## src/rtl/if_fetch_queue_if.sv

```systemverilog
// Fetch-unit bundle: redirect, MMU instruction port and decode-side queue outputs.
// Perf counter outputs exist only when IFQ_PERF_EN is defined.
interface if_fetch_queue_if;
  logic        redirect_valid;
  logic [31:0] redirect_pc;
  logic        i_req;
  logic [31:0] i_va;
  logic        i_addr_ok;
  logic        i_double;
  logic        i_tlbr;
  logic        i_pif;
  logic        i_ppi;
  logic        i_data_ok;
  logic [63:0] i_rdata;
  logic        out0_valid;
  logic [31:0] out0_pc;
  logic [31:0] out0_inst;
  logic [2:0]  out0_excp;
  logic        out1_valid;
  logic [31:0] out1_pc;
  logic [31:0] out1_inst;
  logic [2:0]  out1_excp;
  logic [1:0]  out_accept;
`ifdef IFQ_PERF_EN
  logic [31:0] perf_req;
  logic [31:0] perf_stall;
  logic [31:0] perf_drop;

  modport master (
    input  redirect_valid, redirect_pc, i_addr_ok, i_double, i_tlbr, i_pif, i_ppi,
           i_data_ok, i_rdata, out_accept,
    output i_req, i_va, out0_valid, out0_pc, out0_inst, out0_excp,
           out1_valid, out1_pc, out1_inst, out1_excp, perf_req, perf_stall, perf_drop
  );
  modport slave (
    output redirect_valid, redirect_pc, i_addr_ok, i_double, i_tlbr, i_pif, i_ppi,
           i_data_ok, i_rdata, out_accept,
    input  i_req, i_va, out0_valid, out0_pc, out0_inst, out0_excp,
           out1_valid, out1_pc, out1_inst, out1_excp, perf_req, perf_stall, perf_drop
  );
`else
  modport master (
    input  redirect_valid, redirect_pc, i_addr_ok, i_double, i_tlbr, i_pif, i_ppi,
           i_data_ok, i_rdata, out_accept,
    output i_req, i_va, out0_valid, out0_pc, out0_inst, out0_excp,
           out1_valid, out1_pc, out1_inst, out1_excp
  );
  modport slave (
    output redirect_valid, redirect_pc, i_addr_ok, i_double, i_tlbr, i_pif, i_ppi,
           i_data_ok, i_rdata, out_accept,
    input  i_req, i_va, out0_valid, out0_pc, out0_inst, out0_excp,
           out1_valid, out1_pc, out1_inst, out1_excp
  );
`endif
endinterface

```

## src/rtl/if_fetch_queue.sv

```systemverilog
// Instruction-fetch front end: sequential PC, MMU request issue, stale-response discard
// and an in-order instruction queue drained up to two per cycle. IFQ_PERF_EN adds perf counters.
module if_fetch_queue #(
  parameter logic [31:0] RESET_PC    = 32'h1c00_0000,
  parameter int unsigned QUEUE_DEPTH = 8,
  parameter int unsigned MAX_OUTST   = 2
) (
  input logic              clk,
  input logic              reset,
  if_fetch_queue_if.master fq
);

  localparam int unsigned QW = $clog2(QUEUE_DEPTH);
  localparam int unsigned CW = QW + 1;
  localparam int unsigned OW = $clog2(MAX_OUTST + 1);
  localparam int unsigned PW = (MAX_OUTST > 1) ? $clog2(MAX_OUTST) : 1;

  localparam logic [2:0] EXC_NONE = 3'd0;
  localparam logic [2:0] EXC_ADEF = 3'd1;
  localparam logic [2:0] EXC_TLBR = 3'd2;
  localparam logic [2:0] EXC_PIF  = 3'd3;
  localparam logic [2:0] EXC_PPI  = 3'd4;

  typedef struct packed {
    logic [31:0] pc;
    logic [31:0] inst;
    logic [2:0]  excp;
  } entry_t;

  typedef struct packed {
    logic [31:0] pc;
    logic        dbl;
    logic [2:0]  excp;
  } pend_t;

  entry_t q_mem [QUEUE_DEPTH];
  pend_t  pend_mem [MAX_OUTST];

  logic [31:0]   pc_q, pc_d;
  logic          halted_q, halted_d;
  logic [OW-1:0] outst_q, outst_d;
  logic [OW-1:0] disc_q, disc_d;
  logic [PW-1:0] ph_q, ph_d;
  logic [QW-1:0] head_q, head_d;
  logic [QW-1:0] tail_q, tail_d;
  logic [CW-1:0] cnt_q, cnt_d;

  logic [2:0]    req_excp;
  logic [CW-1:0] free_c;
  logic          issue_c, fire_c, resp_c, adef_c;
  pend_t         pend_hd, pend_new;
  logic [PW-1:0] pw_idx;
  logic          w0_en, w1_en;
  entry_t        w0, w1;
  logic [CW-1:0] push_n;
  logic [QW-1:0] tail1, head1;

  // Fault priority TLBR > PIF > PPI
  always_comb begin
    req_excp = EXC_NONE;
    if (fq.i_tlbr)     req_excp = EXC_TLBR;
    else if (fq.i_pif) req_excp = EXC_PIF;
    else if (fq.i_ppi) req_excp = EXC_PPI;
  end

  // Issue only when every in-flight request is guaranteed two queue slots
  always_comb begin
    free_c  = CW'(QUEUE_DEPTH) - cnt_q;
    issue_c = reset && !halted_q && (pc_q[1:0] == 2'b00)
              && ((32'(outst_q) + 32'(disc_q)) < MAX_OUTST)
              && (32'(free_c) >= 32'(2 * (32'(outst_q) + 32'd1)))
              && !fq.redirect_valid;
    fire_c  = issue_c && fq.i_addr_ok;
    resp_c  = fq.i_data_ok && (disc_q == '0) && !fq.redirect_valid;
    adef_c  = !halted_q && (pc_q[1:0] != 2'b00) && (outst_q == '0)
              && (free_c != '0) && !fq.redirect_valid;
  end

  // Queue write data: response entries or a synthesized ADEF entry
  always_comb begin
    pend_hd       = pend_mem[ph_q];
    pend_new.pc   = pc_q;
    pend_new.dbl  = fq.i_double;
    pend_new.excp = req_excp;
    pw_idx        = PW'((32'(ph_q) + 32'(outst_q)) % MAX_OUTST);
    tail1         = tail_q + QW'(1);
    head1         = head_q + QW'(1);
    w0_en         = resp_c || adef_c;
    w1_en         = resp_c && pend_hd.dbl && (pend_hd.excp == EXC_NONE);
    if (resp_c) begin
      w0.pc   = pend_hd.pc;
      w0.inst = fq.i_rdata[31:0];
      w0.excp = pend_hd.excp;
    end else begin
      w0.pc   = pc_q;
      w0.inst = 32'd0;
      w0.excp = EXC_ADEF;
    end
    w1.pc   = pend_hd.pc + 32'd4;
    w1.inst = fq.i_rdata[63:32];
    w1.excp = EXC_NONE;
    push_n  = CW'(w0_en) + CW'(w1_en);
  end

  always_comb begin
    pc_d     = pc_q;
    halted_d = halted_q;
    outst_d  = outst_q;
    disc_d   = disc_q;
    ph_d     = ph_q;
    head_d   = head_q;
    tail_d   = tail_q;
    cnt_d    = cnt_q;
    if (fq.redirect_valid) begin
      // In-flight requests, minus this cycle's response, all become stale
      pc_d     = fq.redirect_pc;
      halted_d = 1'b0;
      outst_d  = '0;
      disc_d   = OW'(32'(disc_q) + 32'(outst_q) - 32'(fq.i_data_ok));
      ph_d     = '0;
      head_d   = '0;
      tail_d   = '0;
      cnt_d    = '0;
    end else begin
      if (fq.i_data_ok) begin
        if (disc_q != '0)                     disc_d = disc_q - OW'(1);
        else if (32'(ph_q) == MAX_OUTST - 1)  ph_d   = '0;
        else                                  ph_d   = ph_q + PW'(1);
      end
      outst_d = OW'(32'(outst_q) + 32'(fire_c) - 32'(resp_c));
      if (fire_c) begin
        pc_d = pc_q + (fq.i_double ? 32'd8 : 32'd4);
        if (req_excp != EXC_NONE) halted_d = 1'b1;
      end
      if (adef_c) halted_d = 1'b1;
      head_d = head_q + QW'(fq.out_accept);
      tail_d = tail_q + QW'(push_n);
      cnt_d  = cnt_q + push_n - CW'(fq.out_accept);
    end
  end

  always_ff @(posedge clk or negedge reset) begin
    if (!reset) begin
      pc_q     <= RESET_PC;
      halted_q <= 1'b0;
      outst_q  <= '0;
      disc_q   <= '0;
      ph_q     <= '0;
      head_q   <= '0;
      tail_q   <= '0;
      cnt_q    <= '0;
    end else begin
      pc_q     <= pc_d;
      halted_q <= halted_d;
      outst_q  <= outst_d;
      disc_q   <= disc_d;
      ph_q     <= ph_d;
      head_q   <= head_d;
      tail_q   <= tail_d;
      cnt_q    <= cnt_d;
    end
  end

  // Storage arrays need no reset; validity comes from the counters
  always_ff @(posedge clk) begin
    if (w0_en)  q_mem[tail_q]    <= w0;
    if (w1_en)  q_mem[tail1]     <= w1;
    if (fire_c) pend_mem[pw_idx] <= pend_new;
  end

  assign fq.i_req      = issue_c;
  assign fq.i_va       = pc_q;
  assign fq.out0_valid = (cnt_q != '0);
  assign fq.out0_pc    = q_mem[head_q].pc;
  assign fq.out0_inst  = q_mem[head_q].inst;
  assign fq.out0_excp  = q_mem[head_q].excp;
  assign fq.out1_valid = (cnt_q >= CW'(2));
  assign fq.out1_pc    = q_mem[head1].pc;
  assign fq.out1_inst  = q_mem[head1].inst;
  assign fq.out1_excp  = q_mem[head1].excp;

`ifdef IFQ_PERF_EN
  logic [31:0] perf_req_q, perf_stall_q, perf_drop_q;

  always_ff @(posedge clk or negedge reset) begin
    if (!reset) begin
      perf_req_q   <= '0;
      perf_stall_q <= '0;
      perf_drop_q  <= '0;
    end else begin
      if (fire_c)                    perf_req_q   <= perf_req_q + 32'd1;
      if (issue_c && !fq.i_addr_ok)  perf_stall_q <= perf_stall_q + 32'd1;
      if (fq.i_data_ok && ((disc_q != '0) || fq.redirect_valid))
                                     perf_drop_q  <= perf_drop_q + 32'd1;
    end
  end

  assign fq.perf_req   = perf_req_q;
  assign fq.perf_stall = perf_stall_q;
  assign fq.perf_drop  = perf_drop_q;
`endif

endmodule

```

## src/flat_wrapper.sv

```systemverilog
// flat-port wrapper written by rule: the top's interface ports become plain ports
module if_fetch_queue_flat 
#(
  parameter logic [31:0] RESET_PC    = 32'h1c00_0000,
  parameter int unsigned QUEUE_DEPTH = 8,
  parameter int unsigned MAX_OUTST   = 2
)
  (clk, reset, fq_redirect_valid, fq_redirect_pc, fq_i_addr_ok, fq_i_double, fq_i_tlbr, fq_i_pif, fq_i_ppi, fq_i_data_ok, fq_i_rdata, fq_out_accept, fq_i_req, fq_i_va, fq_out0_valid, fq_out0_pc, fq_out0_inst, fq_out0_excp, fq_out1_valid, fq_out1_pc, fq_out1_inst, fq_out1_excp);
  if_fetch_queue_if fq_i ();
  input logic clk;
  input logic reset;
  input wire logic [$bits(fq_i.redirect_valid)-1:0] fq_redirect_valid;
  input wire logic [$bits(fq_i.redirect_pc)-1:0] fq_redirect_pc;
  input wire logic [$bits(fq_i.i_addr_ok)-1:0] fq_i_addr_ok;
  input wire logic [$bits(fq_i.i_double)-1:0] fq_i_double;
  input wire logic [$bits(fq_i.i_tlbr)-1:0] fq_i_tlbr;
  input wire logic [$bits(fq_i.i_pif)-1:0] fq_i_pif;
  input wire logic [$bits(fq_i.i_ppi)-1:0] fq_i_ppi;
  input wire logic [$bits(fq_i.i_data_ok)-1:0] fq_i_data_ok;
  input wire logic [$bits(fq_i.i_rdata)-1:0] fq_i_rdata;
  input wire logic [$bits(fq_i.out_accept)-1:0] fq_out_accept;
  output wire logic [$bits(fq_i.i_req)-1:0] fq_i_req;
  output wire logic [$bits(fq_i.i_va)-1:0] fq_i_va;
  output wire logic [$bits(fq_i.out0_valid)-1:0] fq_out0_valid;
  output wire logic [$bits(fq_i.out0_pc)-1:0] fq_out0_pc;
  output wire logic [$bits(fq_i.out0_inst)-1:0] fq_out0_inst;
  output wire logic [$bits(fq_i.out0_excp)-1:0] fq_out0_excp;
  output wire logic [$bits(fq_i.out1_valid)-1:0] fq_out1_valid;
  output wire logic [$bits(fq_i.out1_pc)-1:0] fq_out1_pc;
  output wire logic [$bits(fq_i.out1_inst)-1:0] fq_out1_inst;
  output wire logic [$bits(fq_i.out1_excp)-1:0] fq_out1_excp;
  assign fq_i.redirect_valid = fq_redirect_valid;
  assign fq_i.redirect_pc = fq_redirect_pc;
  assign fq_i.i_addr_ok = fq_i_addr_ok;
  assign fq_i.i_double = fq_i_double;
  assign fq_i.i_tlbr = fq_i_tlbr;
  assign fq_i.i_pif = fq_i_pif;
  assign fq_i.i_ppi = fq_i_ppi;
  assign fq_i.i_data_ok = fq_i_data_ok;
  assign fq_i.i_rdata = fq_i_rdata;
  assign fq_i.out_accept = fq_out_accept;
  assign fq_i_req = fq_i.i_req;
  assign fq_i_va = fq_i.i_va;
  assign fq_out0_valid = fq_i.out0_valid;
  assign fq_out0_pc = fq_i.out0_pc;
  assign fq_out0_inst = fq_i.out0_inst;
  assign fq_out0_excp = fq_i.out0_excp;
  assign fq_out1_valid = fq_i.out1_valid;
  assign fq_out1_pc = fq_i.out1_pc;
  assign fq_out1_inst = fq_i.out1_inst;
  assign fq_out1_excp = fq_i.out1_excp;
  if_fetch_queue #(.RESET_PC(RESET_PC), .QUEUE_DEPTH(QUEUE_DEPTH), .MAX_OUTST(MAX_OUTST)) u_core (.clk(clk), .reset(reset), .fq(fq_i));
endmodule
```

## config.mk

```make
export PLATFORM = asap7
export DESIGN_NAME = if_fetch_queue_flat
export DESIGN_NICKNAME = d
export VERILOG_FILES = /design/src/rtl/if_fetch_queue_if.sv /design/src/rtl/if_fetch_queue.sv /design/src/flat_wrapper.sv
export SDC_FILE = /design/constraint.sdc
export NUM_CORES = 1
export LEC_CHECK = 0
export ABC_AREA = 1
export BUFFER_PORTS_ARGS = -buffer_cell BUFx3_ASAP7_75t_R
export CORE_ASPECT_RATIO = 1.1
export CORE_UTILIZATION = 55
export CORNER = BC
export CTS_BUF_LIST = BUFx8_ASAP7_75t_R BUFx16f_ASAP7_75t_R
export DETAILED_ROUTE_END_ITERATION = 16
export PLACE_DENSITY = 0.72
export REMOVE_ABC_BUFFERS = 1
export SETUP_SLACK_MARGIN = 50.0
export SKIP_LAST_GASP = 1
export SLEW_MARGIN = 40
export SYNTH_ARGS = -nofsm -noshare
export SYNTH_HDL_FRONTEND = slang
export SYNTH_SLANG_ARGS = --single-unit
```

## constraint.sdc

```tcl
# times in ps, capacitances in fF
create_clock -name clk -period 420 [get_ports clk]
set_input_delay 63 -clock clk [delete_from_list [all_inputs] [get_ports clk]]
set_output_delay 63 -clock clk [all_outputs]
set_load 1 [all_outputs]
```

---- Word level (Yosys, flattened, before mapping) ----
Memories as Yosys holds them, arrays and structs flattened.
Cells that the tools add are included.
word-level totals
  bits in writable memories ............... 608
  flip-flop bits (word level) ............. 48
  output and inout bits ................... 169
  memories ................................ 2
cells by class
  equal/unequal tests ..................... 1
  $add $sub $neg .......................... 18
  magnitude comparators ................... 3
  mux-type cells .......................... 28
  reductions and logical operators ........ 34
memories
  name             depth  bits a word  rd ports  clocked after Yosys merged registers in  write ports  RTL line              RTL
  u_core.q_mem     8      67           2         0                                        2            if_fetch_queue.sv:36  entry_t q_mem [QUEUE_DEPTH];
  u_core.pend_mem  2      36           1         0                                        1            if_fetch_queue.sv:37  pend_t pend_mem [MAX_OUTST];
operators by type and width
  kind                   number
  $mux 67                1
  $mux 32                2
  $add 32x3->32 const B  1
  $add 32x32->32         1
  $ge 4x32->1            1
  $mux 3                 5
  $logic_and 1x1->1      14
  $mux 1                 14
  $reduce_bool 2->1      5
  $reduce_bool 3->1      3
  $mux 2                 4
  $mux 4                 2
  $reduce_bool 4->1      2
  $add 3x1->3 const B    2
  $logic_not 2->1        3
  $reduce_and 2->1       3
  $add 4x4->4            1
  $ge 4x2->1 const B     1
  $sub 2x1->2            2
  $sub 4x2->4            1
  $sub 4x4->4 const A    1
  $add 2x1->3 const B    1
  $add 2x2->3            1
  $add 3x2->3            1
  other kinds (11)       12

---- Longest topological paths before layout ----
Gate-level depths: netlist (run 1).
  depth in word-level cells ............... 10
  mapped depth ............................ 14
  depth with buffers taken out ............ 13

---- Least setup slack after synthesis (run 1) ----
OpenSTA, ideal clock, no wires.
  path type ............................... input -> register
  from .................................... in fq_i_data_ok
  to ...................................... reg u_core.cnt_q[3]
  path buffers ............................ 2
  setup slack ............................. 100.3 ps
  stages .................................. 12
  arrival time ............................ 304.7 ps
  setup time .............................. 15.0 ps
  cells stage by stage .................... AND3x1 -> BUFx2 -> AND2x2 -> NAND2x2 -> NOR2x2 -> BUFx2 -> XOR2x2 -> XOR2x2 -> FAx1 -> FAx1 -> XOR2x2 -> NOR2x1
between the ends
  cells in the longest elaborated chain, start to end .. 8
  elaborated cells between the ends (all ways) .. 9
  those cells by class .................... 3 x add/sub; 1 x mux; 5 x reduce/logical
ends and longest elaborated chain
  element                              RTL line               RTL
  start: declaration                   flat_wrapper.sv:19     input wire logic [$bits(fq_i.i_data_ok)-1:0] fq_i_data_ok;
  $logic_and 1x1->1 (*) (2 in series)  if_fetch_queue.sv:74   resp_c = fq.i_data_ok && (disc_q == '0) && !fq.redirect_valid;
  $logic_and 1x1->1 (2 in series)      if_fetch_queue.sv:89   w1_en = resp_c && pend_hd.dbl && (pend_hd.excp == EXC_NONE);
  $add 1x1->2 (*)                      if_fetch_queue.sv:102  push_n = CW'(w0_en) + CW'(w1_en);
  $add 4x4->4 (*)                      if_fetch_queue.sv:138  cnt_d = cnt_q + push_n - CW'(fq.out_accept);
  $sub 4x2->4 (*)                      if_fetch_queue.sv:138
  $mux 4 (*)                           if_fetch_queue.sv:114  if (fq.redirect_valid) begin
  named net u_core.cnt_d[3]            if_fetch_queue.sv:46   logic [CW-1:0] cnt_q, cnt_d;
  end signal: assignment               if_fetch_queue.sv:160  cnt_q <= cnt_d;
  end: declaration                     if_fetch_queue.sv:46
The timed path passes the listed nets; every way through them passes the cells marked *.
A chain may end at the register's enable or synchronous reset.

==> impl_metrics.csv, run 1 <==
group,metric,value,unit
sta,rsz0062_at_grt,"true",
worst_setup_path,worstPathRequired,489,ps
global_route,grt_max_degree,124,
sta,min_period_over_period,96.97,%
detailed_routing,wl,16500,microns
clock_tree,cts_buffer_depth,3,
detailed_routing,drc_errors,0,
sta,slew_viol_final,32,
die,fp.coreArea,1008,sq um
pwr,p_per_area,14950,nW/um^2
global_route,grt_pass1_vias,38150,
placed_design,numPortBuffers,275,
synthesis,syn_area,559.5,sq um
detailed_routing,wl_m4,2909,microns
synthesis,synth-simple-area-share,13.94,%
clock_tree,cts-buffers-inserted,36,
die,die-area,1149,sq um
detailed_routing,ant_nets,0,
placed_design,placed_area,577.1,sq um
layout,antenna_cells,0,
synthesis,synth.yosys.warnings,1,
worst_setup_path,critPathBufInv,1,
outcome,violations,"slew limit",
synthesis,synth-compound-area-share,39.34,%
detailed_routing,wire_per_inst,3.351,microns
synthesis,synth.yosys.seq_area_share,34.94,%
worst_setup_path,path_cells,"AND2x2 -> AO21x1 -> NAND3x2 -> NOR2x2 -> NAND2x2 -> BUFx6f -> NOR2x1 -> AO221x1",
clock_tree,cts_root_buffer,"BUFx8",
detailed_routing,drt-vias-per-instance,9.307,
global_route,grt_overflow_total,0,
clock_tree,htree_num_levels,2,
synthesis,synthAdderAreaFrac,0.1563,%
pwr,power_leakage,371.5,nW
detailed_routing,via_count,45830,
synthesis,synth_cells,4465,
clock_tree,cts_sinks,656,
outcome,status,"complete, but fails checks",
sta,final.min_clock_period,407.3,ps
layout,multi_input_area,308.4,sq um
synthesis,synth_comb_area_leader,"compound AO/OA/AOI/OAI gates",
detailed_routing,drt_iter0_drc,1809,
layout,drive_above_1_share,26.99,%
sta,tns,0,ps
global_route,grt_usage,16.02,%
die,ios,276,
detailed_routing,wl_m2,5131,microns
sta,max_freq,2455,MHz
worst_setup_path,cp_top_family,"simple AND/OR/NAND/NOR gates",
flow_run,cap_violations,0,
synthesis,synth_xor_area_share,1.576,%
worst_setup_path,timing.rr.start,"u_core.ph_q$_DFFE_PN0P_",
sta,tightestPinTransition,441.5,ps
worst_setup_path,reg2reg_to,"u_core.q_mem[6][21]$_DFFE_PP_",
sta,whs,5.228,ps
worst_setup_path,rrSetupSlack,13,ps
synthesis,ys_async_sr_fraction,7.317,%
placed_design,dp_slack,57.20,ps
placed_design,routabilityCongestion,0.5923,
pwr,vdd_ir_drop_max,5890,uV
global_route,grt_first_pass_wirelength,22950,microns
layout,fin_nets,4699,
clock_tree,insertion_delay,76,ps
hold_path,hold_class,"primary input to flip-flop",
worst_setup_path,reg2regPathDepth,8,
sta,fin_ws,12.73,ps
detailed_routing,wl_m3,8017,microns
worst_setup_path,crit_end,"u_core.q_mem[6][21]$_DFFE_PP_",
layout,final_area,601.8,sq um
worst_setup_path,critical_path_class,"flip-flop to flip-flop",
sta,finClkSkew,8.446,ps
sta,setup_viol,0,
synthesis,synth.avg_cell_area,0.1253,sq um
layout,fillCellCount,5403,
synthesis,synthFlopType,"DFFHQNx1",
sta,hold_viol_final,0,
synthesis,ys_types,39,
placed_design,hpwl,9544,microns
worst_setup_path,cpPeakStageDelay,63,ps
clock_tree,clk_pin_slew,15,ps
layout,syn_to_final_growth,7.549,%
detailed_routing,firstDrtPassIters,8,
worst_setup_path,cp.depth,8,
worst_setup_path,worstSetupEndpointType,"flip-flop",
sta,slew_headroom,-37.96,%
worst_setup_path,cp-startpoint,"u_core.ph_q$_DFFE_PN0P_",
worst_setup_path,cp.arrival,477,ps
worst_setup_path,cp_max_fo,56,
die,rows,123,
clock_tree,cts_tree,"built",
die,start_util,55.52,%
worst_setup_path,slowest_stage,"DFFASRHQNx1",
die,dieHeight,35.45,microns
layout,seqCellArea,195.5,sq um
die,die_x,32.41,microns
synthesis,ys_ff_latch,656,
worst_setup_path,start_kind,"flip-flop",
registers in the layout, summed over array words and instances (netlist names):
| register | cells |
|---|---|
| u_core.outst_q | 2 |
| u_core.cnt_q | 4 |
| u_core.pend_mem | 72 |
| u_core.fq.i_va | 32 |
| u_core.q_mem | 536 |
| u_core.head_q | 3 |
| u_core.tail_q | 3 |
| u_core.ph_q | 1 |
| u_core.halted_q | 1 |
| u_core.disc_q | 2 |
synthesized netlist by cell type (6+ instances only):
cell type      n  area share [%]
NAND2x2       13            0.34
OAI22x1       19            0.50
DFFASRHQNx1   48             3.3
AO221x1      410              11
AND3x1        76             1.2
AO32x1        54             1.1
XOR2x2        50             1.4
AND2x2        93             1.5
NAND2x1      122             1.9
AO22x1        16            0.38
OA21x2       137             2.5
NOR2x1       477             7.5
OA211x2      224             4.7
NOR2x2         6            0.16
INVx2          9           0.094
OA22x2       149             3.9
OAI21x1      297             6.2
AOI22x1       25            0.65
BUFx2        385             5.0
INVx1        600             4.7
OR2x2         43            0.67
DFFHQNx1     608              32
AO21x1       545             8.5
NAND3x1        7            0.20
AOI21x1       12            0.25
report_power, final:
| group | internal (mW) | switching [mW] | total, mW |
|---|---|---|---|
| logic | 1.78 | 2.03 | 3.81 |
| clock network | 0.875 | 0.894 | 1.77 |
| registers | 3.13 | 0.285 | 3.41 |
per-stage QoR:
stage / instances / total power [mW] / utilization [%]
floorplan: 4117 / 6.665 / -
global placement: 4797 / 7.164 / 57.26
detailed placement: 4797 / 7.184 / 57.26
CTS: 4900 / 8.900 / 59.14
global route: 4924 / 9.193 / 59.71
finish: 4924 / 8.996 / 59.71
cells in the final DEF (no fill, tap or decap), types with 4 or more instances in the layout:
cell type / Yosys / layout
AO221x1: 410 / 410
AND2x2: 93 / 93
BUFx4f: 2 / 6
DFFASRHQNx1: 48 / 48
BUFx3: 5 / 337
OA21x2: 137 / 137
INVx1: 600 / 599
BUFx8: 0 / 16
AO22x1: 16 / 16
NAND2x2: 13 / 19
NOR3x1: 5 / 5
NAND3x1: 7 / 7
XOR2x2: 50 / 50
AOI21x1: 12 / 12
BUFx16f: 0 / 45
OAI21x1: 297 / 297
OAI22x1: 19 / 19
AOI22x1: 25 / 25
OA211x2: 224 / 224
NOR2x2: 6 / 9
OA22x2: 149 / 149
DFFHQNx1: 608 / 608
INVx3: 0 / 7
BUFx6f: 1 / 27
AO21x1: 545 / 545
XNOR2x2: 5 / 5
AND3x1: 76 / 75
OR2x2: 43 / 43
BUFx24: 0 / 4
NAND2x1: 122 / 116
NOR2x1: 477 / 474
AO32x1: 54 / 54
BUFx12f: 2 / 6
BUFx2: 385 / 31
OR4x1: 4 / 4
TIEHIx1: 1 / 48
INVx2: 9 / 13
worst reg2reg max path, delay by kind of cell, from the launching register on:
family | cells | stage delay, ps
compound gates | 2 | 53
buf+inv | 1 | 22
flops | 1 | 63
simple gates | 5 | 263
layout make-up:
| cell class | instances | area share, % |
|---|---|---|
| Clock buffer | 45 | 2.108 |
| Clock inverter | 20 | 0.3029 |
| Inverter | 609 | 4.494 |
| Multi-Input combinational cell | 2804 | 51.24 |
| Sequential cell | 656 | 32.49 |
| Tap cell | 308 | 1.492 |
| Tie cell | 48 | 0.3489 |
| Timing Repair Buffer | 434 | 7.525 |
worst min-delay path by stage:
stage	startpoint	end	slack, ps	cells after the start
2_1_floorplan	u_core.q_mem[1][0]$_SDFFE_PP0P_	u_core.q_mem[1][0]$_SDFFE_PP0P_	34	1
3_3_place_gp	u_core.q_mem[7][49]$_DFFE_PP_	u_core.q_mem[7][49]$_DFFE_PP_	36	1
3_5_place_dp	u_core.q_mem[3][45]$_DFFE_PP_	u_core.q_mem[3][45]$_DFFE_PP_	36	1
4_1_cts	fq_i_rdata[32]	u_core.q_mem[0][3]$_DFFE_PP_	0.1	2
5_1_grt	fq_i_rdata[32]	u_core.q_mem[0][3]$_DFFE_PP_	0.4	2
6_report	fq_i_rdata[37]	u_core.q_mem[0][8]$_DFFE_PP_	5	2
routing by layer:
layer / vias up / track usage [%] / part of all wire (%)
M3: 4606 / 33.26 / 49
M1: 15960 / - / -
M4: 431 / 4.661 / 18
M7: - / 0 / 0
M2: 24820 / 37.71 / 31
M6: 0 / 0 / 0.055
M5: 11 / 2.301 / 2.6
cells by family after synthesis:
family                     after synthesis
adders and majority gates                5
AOI/OAI and AO/OA                     1888
buffers and inverters                 1004
DFF                                    656
other                                    1
and+or+nand+nor                        856
xor gates and xnor gates                55
what timing repair did:
action | in CTS | in global routing
pin swaps | 16 | 34
cloned | 3 | 12
hold endpoints to repair | 44 | 0
hold buffers | 31 | 0
setup endpoints to repair | 134 | 142
setup buffers | 4 | 10
resized for setup | 21 | 37
No activity file was read; power rests on OpenSTA's default activity.
==> run 2: changes to the inputs <==
Settings changed: ABC_AREA 1 to not set, SLEW_MARGIN 40 to not set.
==> impl_metrics.csv, run 2 <==
group,metric,value,unit
die,fp.coreArea,1037,sq um
global_route,grt_pass1_vias,40290,
sta,tns,0,ps
pwr,vdd_ir_drop_max,5451,uV
worst_setup_path,path_cells,"BUFx6f -> BUFx12f -> OA211x2 -> OR3x1 -> OA21x2 -> BUFx3",
global_route,grt_usage,15.90,%
clock_tree,cts_root_buffer,"BUFx8",
synthesis,synth.yosys.seq_area_share,34.06,%
layout,fin_nets,4844,
synthesis,syn_area,574.0,sq um
detailed_routing,drt_iter0_drc,1570,
synthesis,synth_top_cells_by_count,"608 x DFFHQNx1, 541 x AO21x1, 469 x INVx1",
sta,slew_headroom,39.11,%
sta,whs,3.151,ps
worst_setup_path,worstPathRequired,357,ps
synthesis,ys_types,44,
sta,setup_viol,0,
synthesis,yosys-top-cells-area,"DFFHQNx1 31%, AO21x1 8.2%, OA211x2 7.7%",
sta,slew_viol_final,0,
worst_setup_path,worstSetupEndpointType,"primary output",
flow_run,cap_violations,0,
worst_setup_path,cp_top_family,"buffers and inverters",
global_route,grt_max_degree,134,
synthesis,synth.avg_cell_area,0.1233,sq um
die,dieHeight,35.88,microns
sta,max_freq,2540,MHz
die,rows,125,
global_route,grt_overflow_total,0,
layout,final_cell_mix,"608 x DFFHQNx1, 533 x AO21x1, 476 x INVx1, 377 x OA211x2, 373 x NAND2x1",
pwr,power_leakage,425.1,nW
worst_setup_path,cpPeakStageDelay,52,ps
clock_tree,cts-buffers-inserted,35,
worst_setup_path,slowest_stage,"DFFASRHQNx1",
detailed_routing,ant_nets,0,
layout,fillCellCount,5563,
detailed_routing,drt-vias-per-instance,9.651,
detailed_routing,drc_errors,0,
die,start_util,55.35,%
synthesis,synth_cells,4656,
clock_tree,clk_pin_slew,16,ps
synthesis,yosysTopAreaCellShare,30.89,%
sta,final.min_clock_period,393.7,ps
clock_tree,htree_num_levels,2,
detailed_routing,via_count,48960,
sta,min_period_over_period,93.75,%
layout,syn_to_final_growth,7.013,%
layout,antenna_cells,0,
detailed_routing,wire_per_inst,3.365,microns
sta,hold_viol_final,0,
placed_design,hpwl,10320,microns
worst_setup_path,critPathBufInv,3,
layout,largest_reg_flops,536,
placed_design,numPortBuffers,275,
clock_tree,cts_tree,"built",
synthesis,ys_ff_latch,656,
sta,tightestPinTransition,194.8,ps
layout,top_register,"u_core.q_mem",
sta,rsz0062_at_grt,"true",
global_route,grt_first_pass_wirelength,23550,microns
worst_setup_path,cp.arrival,331,ps
synthesis,synthFlopType,"DFFHQNx1",
layout,layout_commonest_cell,"DFFHQNx1",
worst_setup_path,cp_max_fo,81,
worst_setup_path,start_kind,"flip-flop",
layout,drive_above_1_share,32.98,%
placed_design,routabilityCongestion,0.5971,
hold_path,hold_class,"primary input to flip-flop",
synthesis,synth.yosys.warnings,1,
pwr,p_per_area,17730,nW/um^2
synthesis,yosysMostFrequentCell,"DFFHQNx1",
clock_tree,insertion_delay,78,ps
detailed_routing,firstDrtPassIters,4,
sta,finClkSkew,8.761,ps
clock_tree,cts_sinks,656,
die,die_x,32.80,microns
detailed_routing,wl,17070,microns
synthesis,ys_async_sr_fraction,7.317,%
worst_setup_path,critical_path_class,"flip-flop to primary output",
synthesis,yosys.area.top_type,"DFFHQNx1",
die,die-area,1177,sq um
outcome,status,"completed",
die,ios,276,
clock_tree,cts_buffer_depth,3,
==> run 2: final cells by class <==
class	instances	area, sq um	share of cell area (%)
flip-flops and latches	656	195.5	31.83
inverters	470	20.91	3.404
tie cells	48	2.100	0.3418
repair inverters	2	0.2041	0.03323
clock inverters	19	1.429	0.2326
repair buffers	466	49.19	8.009
multi-input cells	3055	323.1	52.61
well taps	313	9.127	1.486
clock buffers	44	12.66	2.060
==> run 2: per-layer routing <==
layer	global-route usage (%)	wire length (microns)	vias to the layer above
M7	0.02369	3	-
M3	32.84	8279	4978
M6	0	13	4
M5	2.869	496	12
M4	4.217	2859	481
M2	37.32	5418	26460
M1	-	-	17030
==> run 2: worst register-to-register path, stage by stage, from the launching register on <==
cell and delay, ps:
DFFASRHQNx1 49, BUFx3 35, AND2x2 27, AO21x1 17, OA211x2 47, BUFx3 42, AND2x4 33, BUFx6f 25
AO32x1 92, AO21x1 17
==> run 2: final timing paths <==
kind                                                 startpoint                         endpoint  slack [ps]  cells after the start
worst max register to register          u_core.ph_q$_DFFE_PN0P_    u_core.q_mem[5][29]$_DFFE_PP_          31                      9
max in group asynchronous                                 reset   u_core.fq.i_va[28]$_DFFE_PN1P_         324                      3
worst min-delay path                         fq_redirect_pc[22]   u_core.fq.i_va[22]$_DFFE_PN0P_           3                      3
worst max-delay path                 u_core.head_q[2]$_DFF_PN0_                 fq_out0_inst[12]          26                      6
min in group asynchronous                                 reset      u_core.halted_q$_DFFE_PN0P_          10                      3
worst min register to register  u_core.q_mem[7][1]$_SDFFE_PP0P_  u_core.q_mem[7][1]$_SDFFE_PP0P_          36                      1
==> run 2: logic make-up after synthesis <==
kind of cell               count (synthesis)  share of synthesized area [%]
AOI/OAI and AO/OA                       1811                          35.96
and+or+nand+nor                         1194                          18.77
buffers and inverters                    946                          9.851
DFF                                      656                          34.06
xor gates and xnor gates                  43                          1.201
adders and majority gates                  5                         0.1524
other                                      1                       0.007620
==> run 2: repair_timing <==
action / CTS / global route
hold buffers: 10 / 1
setup buffers: 2 / 36
cloned: 0 / 29
setup endpoints to repair: 137 / 153
pin swaps: 1 / 52
gates resized for setup: 37 / 120
hold endpoints to repair: 14 / 1
==> run 2: report_power, final <==
part	leakage (nW)	total [mW]	internal (mW)	switching, mW
combinational	315	5.31	2.56	2.75
clock	13.4	1.74	0.868	0.874
sequential	97.0	3.84	3.36	0.477
==> run 2: metrics by stage <==
| stage | util [%] | instance area [sq um] | setup slack, ps | instances | power [mW] |
|---|---|---|---|---|---|
| after global routing | 59.23 | 614.2 | 31.47 | 5073 | 11.12 |
| after detailed placement | 56.49 | 585.8 | 48.54 | 4932 | 8.966 |
| after floorplan | - | 540.1 | -1908 | 4227 | 8.744 |
| after global placement | 56.49 | 585.8 | 51.04 | 4932 | 8.936 |
| after CTS | 58.05 | 602.0 | 46.97 | 5007 | 10.64 |
| final | 59.23 | 614.2 | 26.26 | 5073 | 10.89 |
==> run 3: changes to the inputs <==
Settings changed: REMOVE_ABC_BUFFERS 1 to not set, SKIP_CTS_REPAIR_TIMING set to 1.
==> impl_metrics.csv, run 3 (synthesis results as in run 2) <==
group,metric,value,unit
clock_tree,cts_sinks,656,
layout,antenna_cells,0,
die,dieHeight,35.88,microns
clock_tree,clk_pin_slew,14,ps
detailed_routing,wl_m4,2716,microns
layout,final_area,608.4,sq um
die,rows,125,
global_route,grt_usage,15.62,%
global_route,grt_max_degree,160,
worst_setup_path,cp_max_fo,62,
flow_run,cap_violations,0,
detailed_routing,drc_errors,0,
pwr,p_int,6.729,mW
detailed_routing,via_count,47870,
worst_setup_path,worstSetupEndpointType,"primary output",
detailed_routing,firstDrtPassIters,6,
sta,setup_viol,0,
pwr,combPwrFrac,48.3,%
global_route,grt_first_pass_wirelength,23180,microns
layout,final_cell_mix,"608 x DFFHQNx1, 537 x AO21x1, 471 x INVx1, 377 x OA211x2, 373 x NAND2x1",
worst_setup_path,critical_path_class,"flip-flop to primary output",
pwr,power_leakage,417.5,nW
detailed_routing,wire_per_inst,3.280,microns
clock_tree,insertion_delay,75,ps
detailed_routing,wl_m2,5327,microns
sta,whs,4.661,ps
placed_design,routabilityCongestion,0.5927,
layout,fin_nets,4806,
pwr,p_total,10.77,mW
detailed_routing,ant_nets,0,
clock_tree,cts_buffer_depth,3,
clock_tree,cts-buffers-inserted,36,
sta,finClkSkew,8.608,ps
die,fp.coreArea,1037,sq um
placed_design,dp_cells,4930,
layout,seqCellArea,195.5,sq um
sta,min_period_over_period,97.43,%
pwr,clkPwrFrac,16.1,%
pwr,netSwitchingFraction,37.54,%
die,die_x,32.80,microns
global_route,grt_overflow_total,0,
pwr,power_switching,4.044,mW
pwr,p_per_area,17710,nW/um^2
worst_setup_path,cp.arrival,346,ps
placed_design,placed_area,587.1,sq um
layout,multi_input_area,322.8,sq um
die,start_util,55.35,%
detailed_routing,wl_m3,8048,microns
sta,slew_viol_final,0,
layout,top_register,"u_core.q_mem",
clock_tree,htree_num_levels,2,
sta,hold_viol_final,0,
sta,slew_headroom,39.03,%
detailed_routing,drt_iter0_drc,1521,
placed_design,hpwl,10130,microns
worst_setup_path,reg2reg_to,"u_core.q_mem[0][7]$_DFFE_PP_",
layout,layout_commonest_cell,"DFFHQNx1",
sta,max_freq,2444,MHz
worst_setup_path,timing.rr.start,"u_core.ph_q$_DFFE_PN0P_",
placed_design,numPortBuffers,275,
worst_setup_path,reg2regPathDepth,8,
pwr,vdd_ir_drop_max,6118,uV
worst_setup_path,start_kind,"flip-flop",
clock_tree,cts_tree,"built",
sta,tightestPinTransition,195.1,ps
sta,rsz0062_at_grt,"true",
pwr,power.share.sequential,35.6,%
die,die-area,1177,sq um
hold_path,hold_class,"primary input to async pin",
die,ios,276,
outcome,status,"completed",
layout,syn_to_final_growth,5.992,%
global_route,grt_pass1_vias,39750,
detailed_routing,wl,16500,microns
layout,largest_reg_flops,536,
sta,final.min_clock_period,409.2,ps
worst_setup_path,worstPathRequired,357,ps
layout,fillCellCount,5535,
layout,drive_above_1_share,32.39,%
worst_setup_path,rrSetupSlack,52,ps
layout,finalNonFillerCells,5031,
clock_tree,cts_root_buffer,"BUFx8",
detailed_routing,drt-vias-per-instance,9.516,
[run 3: per-layer routing]
layer	vias to the layer above	track usage, %	share of wire [%]
M7	-	0	0.018
M2	25980	37.01	32
M6	4	0	0.0061
M5	10	2.389	2.4
M1	16950	-	-
M3	4537	32.40	49
M4	397	3.976	16
[run 3: worst max-delay path, stage by stage, from the launching register on]
cell and delay [ps]:
DFFASRHQNx1 40, BUFx3 17, BUFx6f 16, CKINVDCx10 10, BUFx4 57, OA211x2 31, OR3x1 21, OA21x2 13
BUFx3 13
[run 3: worst max-delay path by stage]
stage	start	to	slack, ps
2_1_floorplan	fq_i_data_ok	u_core.cnt_q[3]$_DFF_PN0_	67
6_report	u_core.head_q[1]$_DFF_PN0_	fq_out1_inst[13]	11
4_1_cts	u_core.head_q[1]$_DFF_PN0_	fq_out0_pc[21]	-0.4
5_1_grt	u_core.head_q[1]$_DFF_PN0_	fq_out0_inst[6]	-1
3_5_place_dp	u_core.ph_q$_DFFE_PN0P_	u_core.q_mem[6][56]$_DFFE_PP_	61
3_3_place_gp	u_core.tail_q[0]$_DFF_PN0_	u_core.q_mem[0][56]$_DFFE_PP_	63
[run 3: cell type report]
type                    instances  area share, %
multi-input cells            3055          53.06
flip-flops and latches        656          32.13
repair buffers                429          7.249
inverters                     470          3.444
clock buffers                  43          2.075
well taps                     313          1.500
tie cells                      48         0.3451
clock inverters                17         0.1941
[run 3: power groups by stage]
stage          sequential [mW]  combinational [mW]  clock, mW
2_1_floorplan             3.86                4.17          0
3_3_place_gp              3.93                5.00          0
3_5_place_dp              3.93                5.03          0
4_1_cts                   3.85                5.04       1.73
5_1_grt                   3.87                5.37       1.79
6_report                  3.84                5.21       1.73
[run 3: through the flow]
step                      utilization, %  worst slack (ps)  TNS (ps)
after global routing               58.67            -1.098    -3.954
after floorplan                        -             66.74         0
final                              58.67             10.78         0
after CTS                          57.95           -0.3772   -0.6937
after global placement             56.62             62.99         0
after detailed placement           56.62             61.44         0
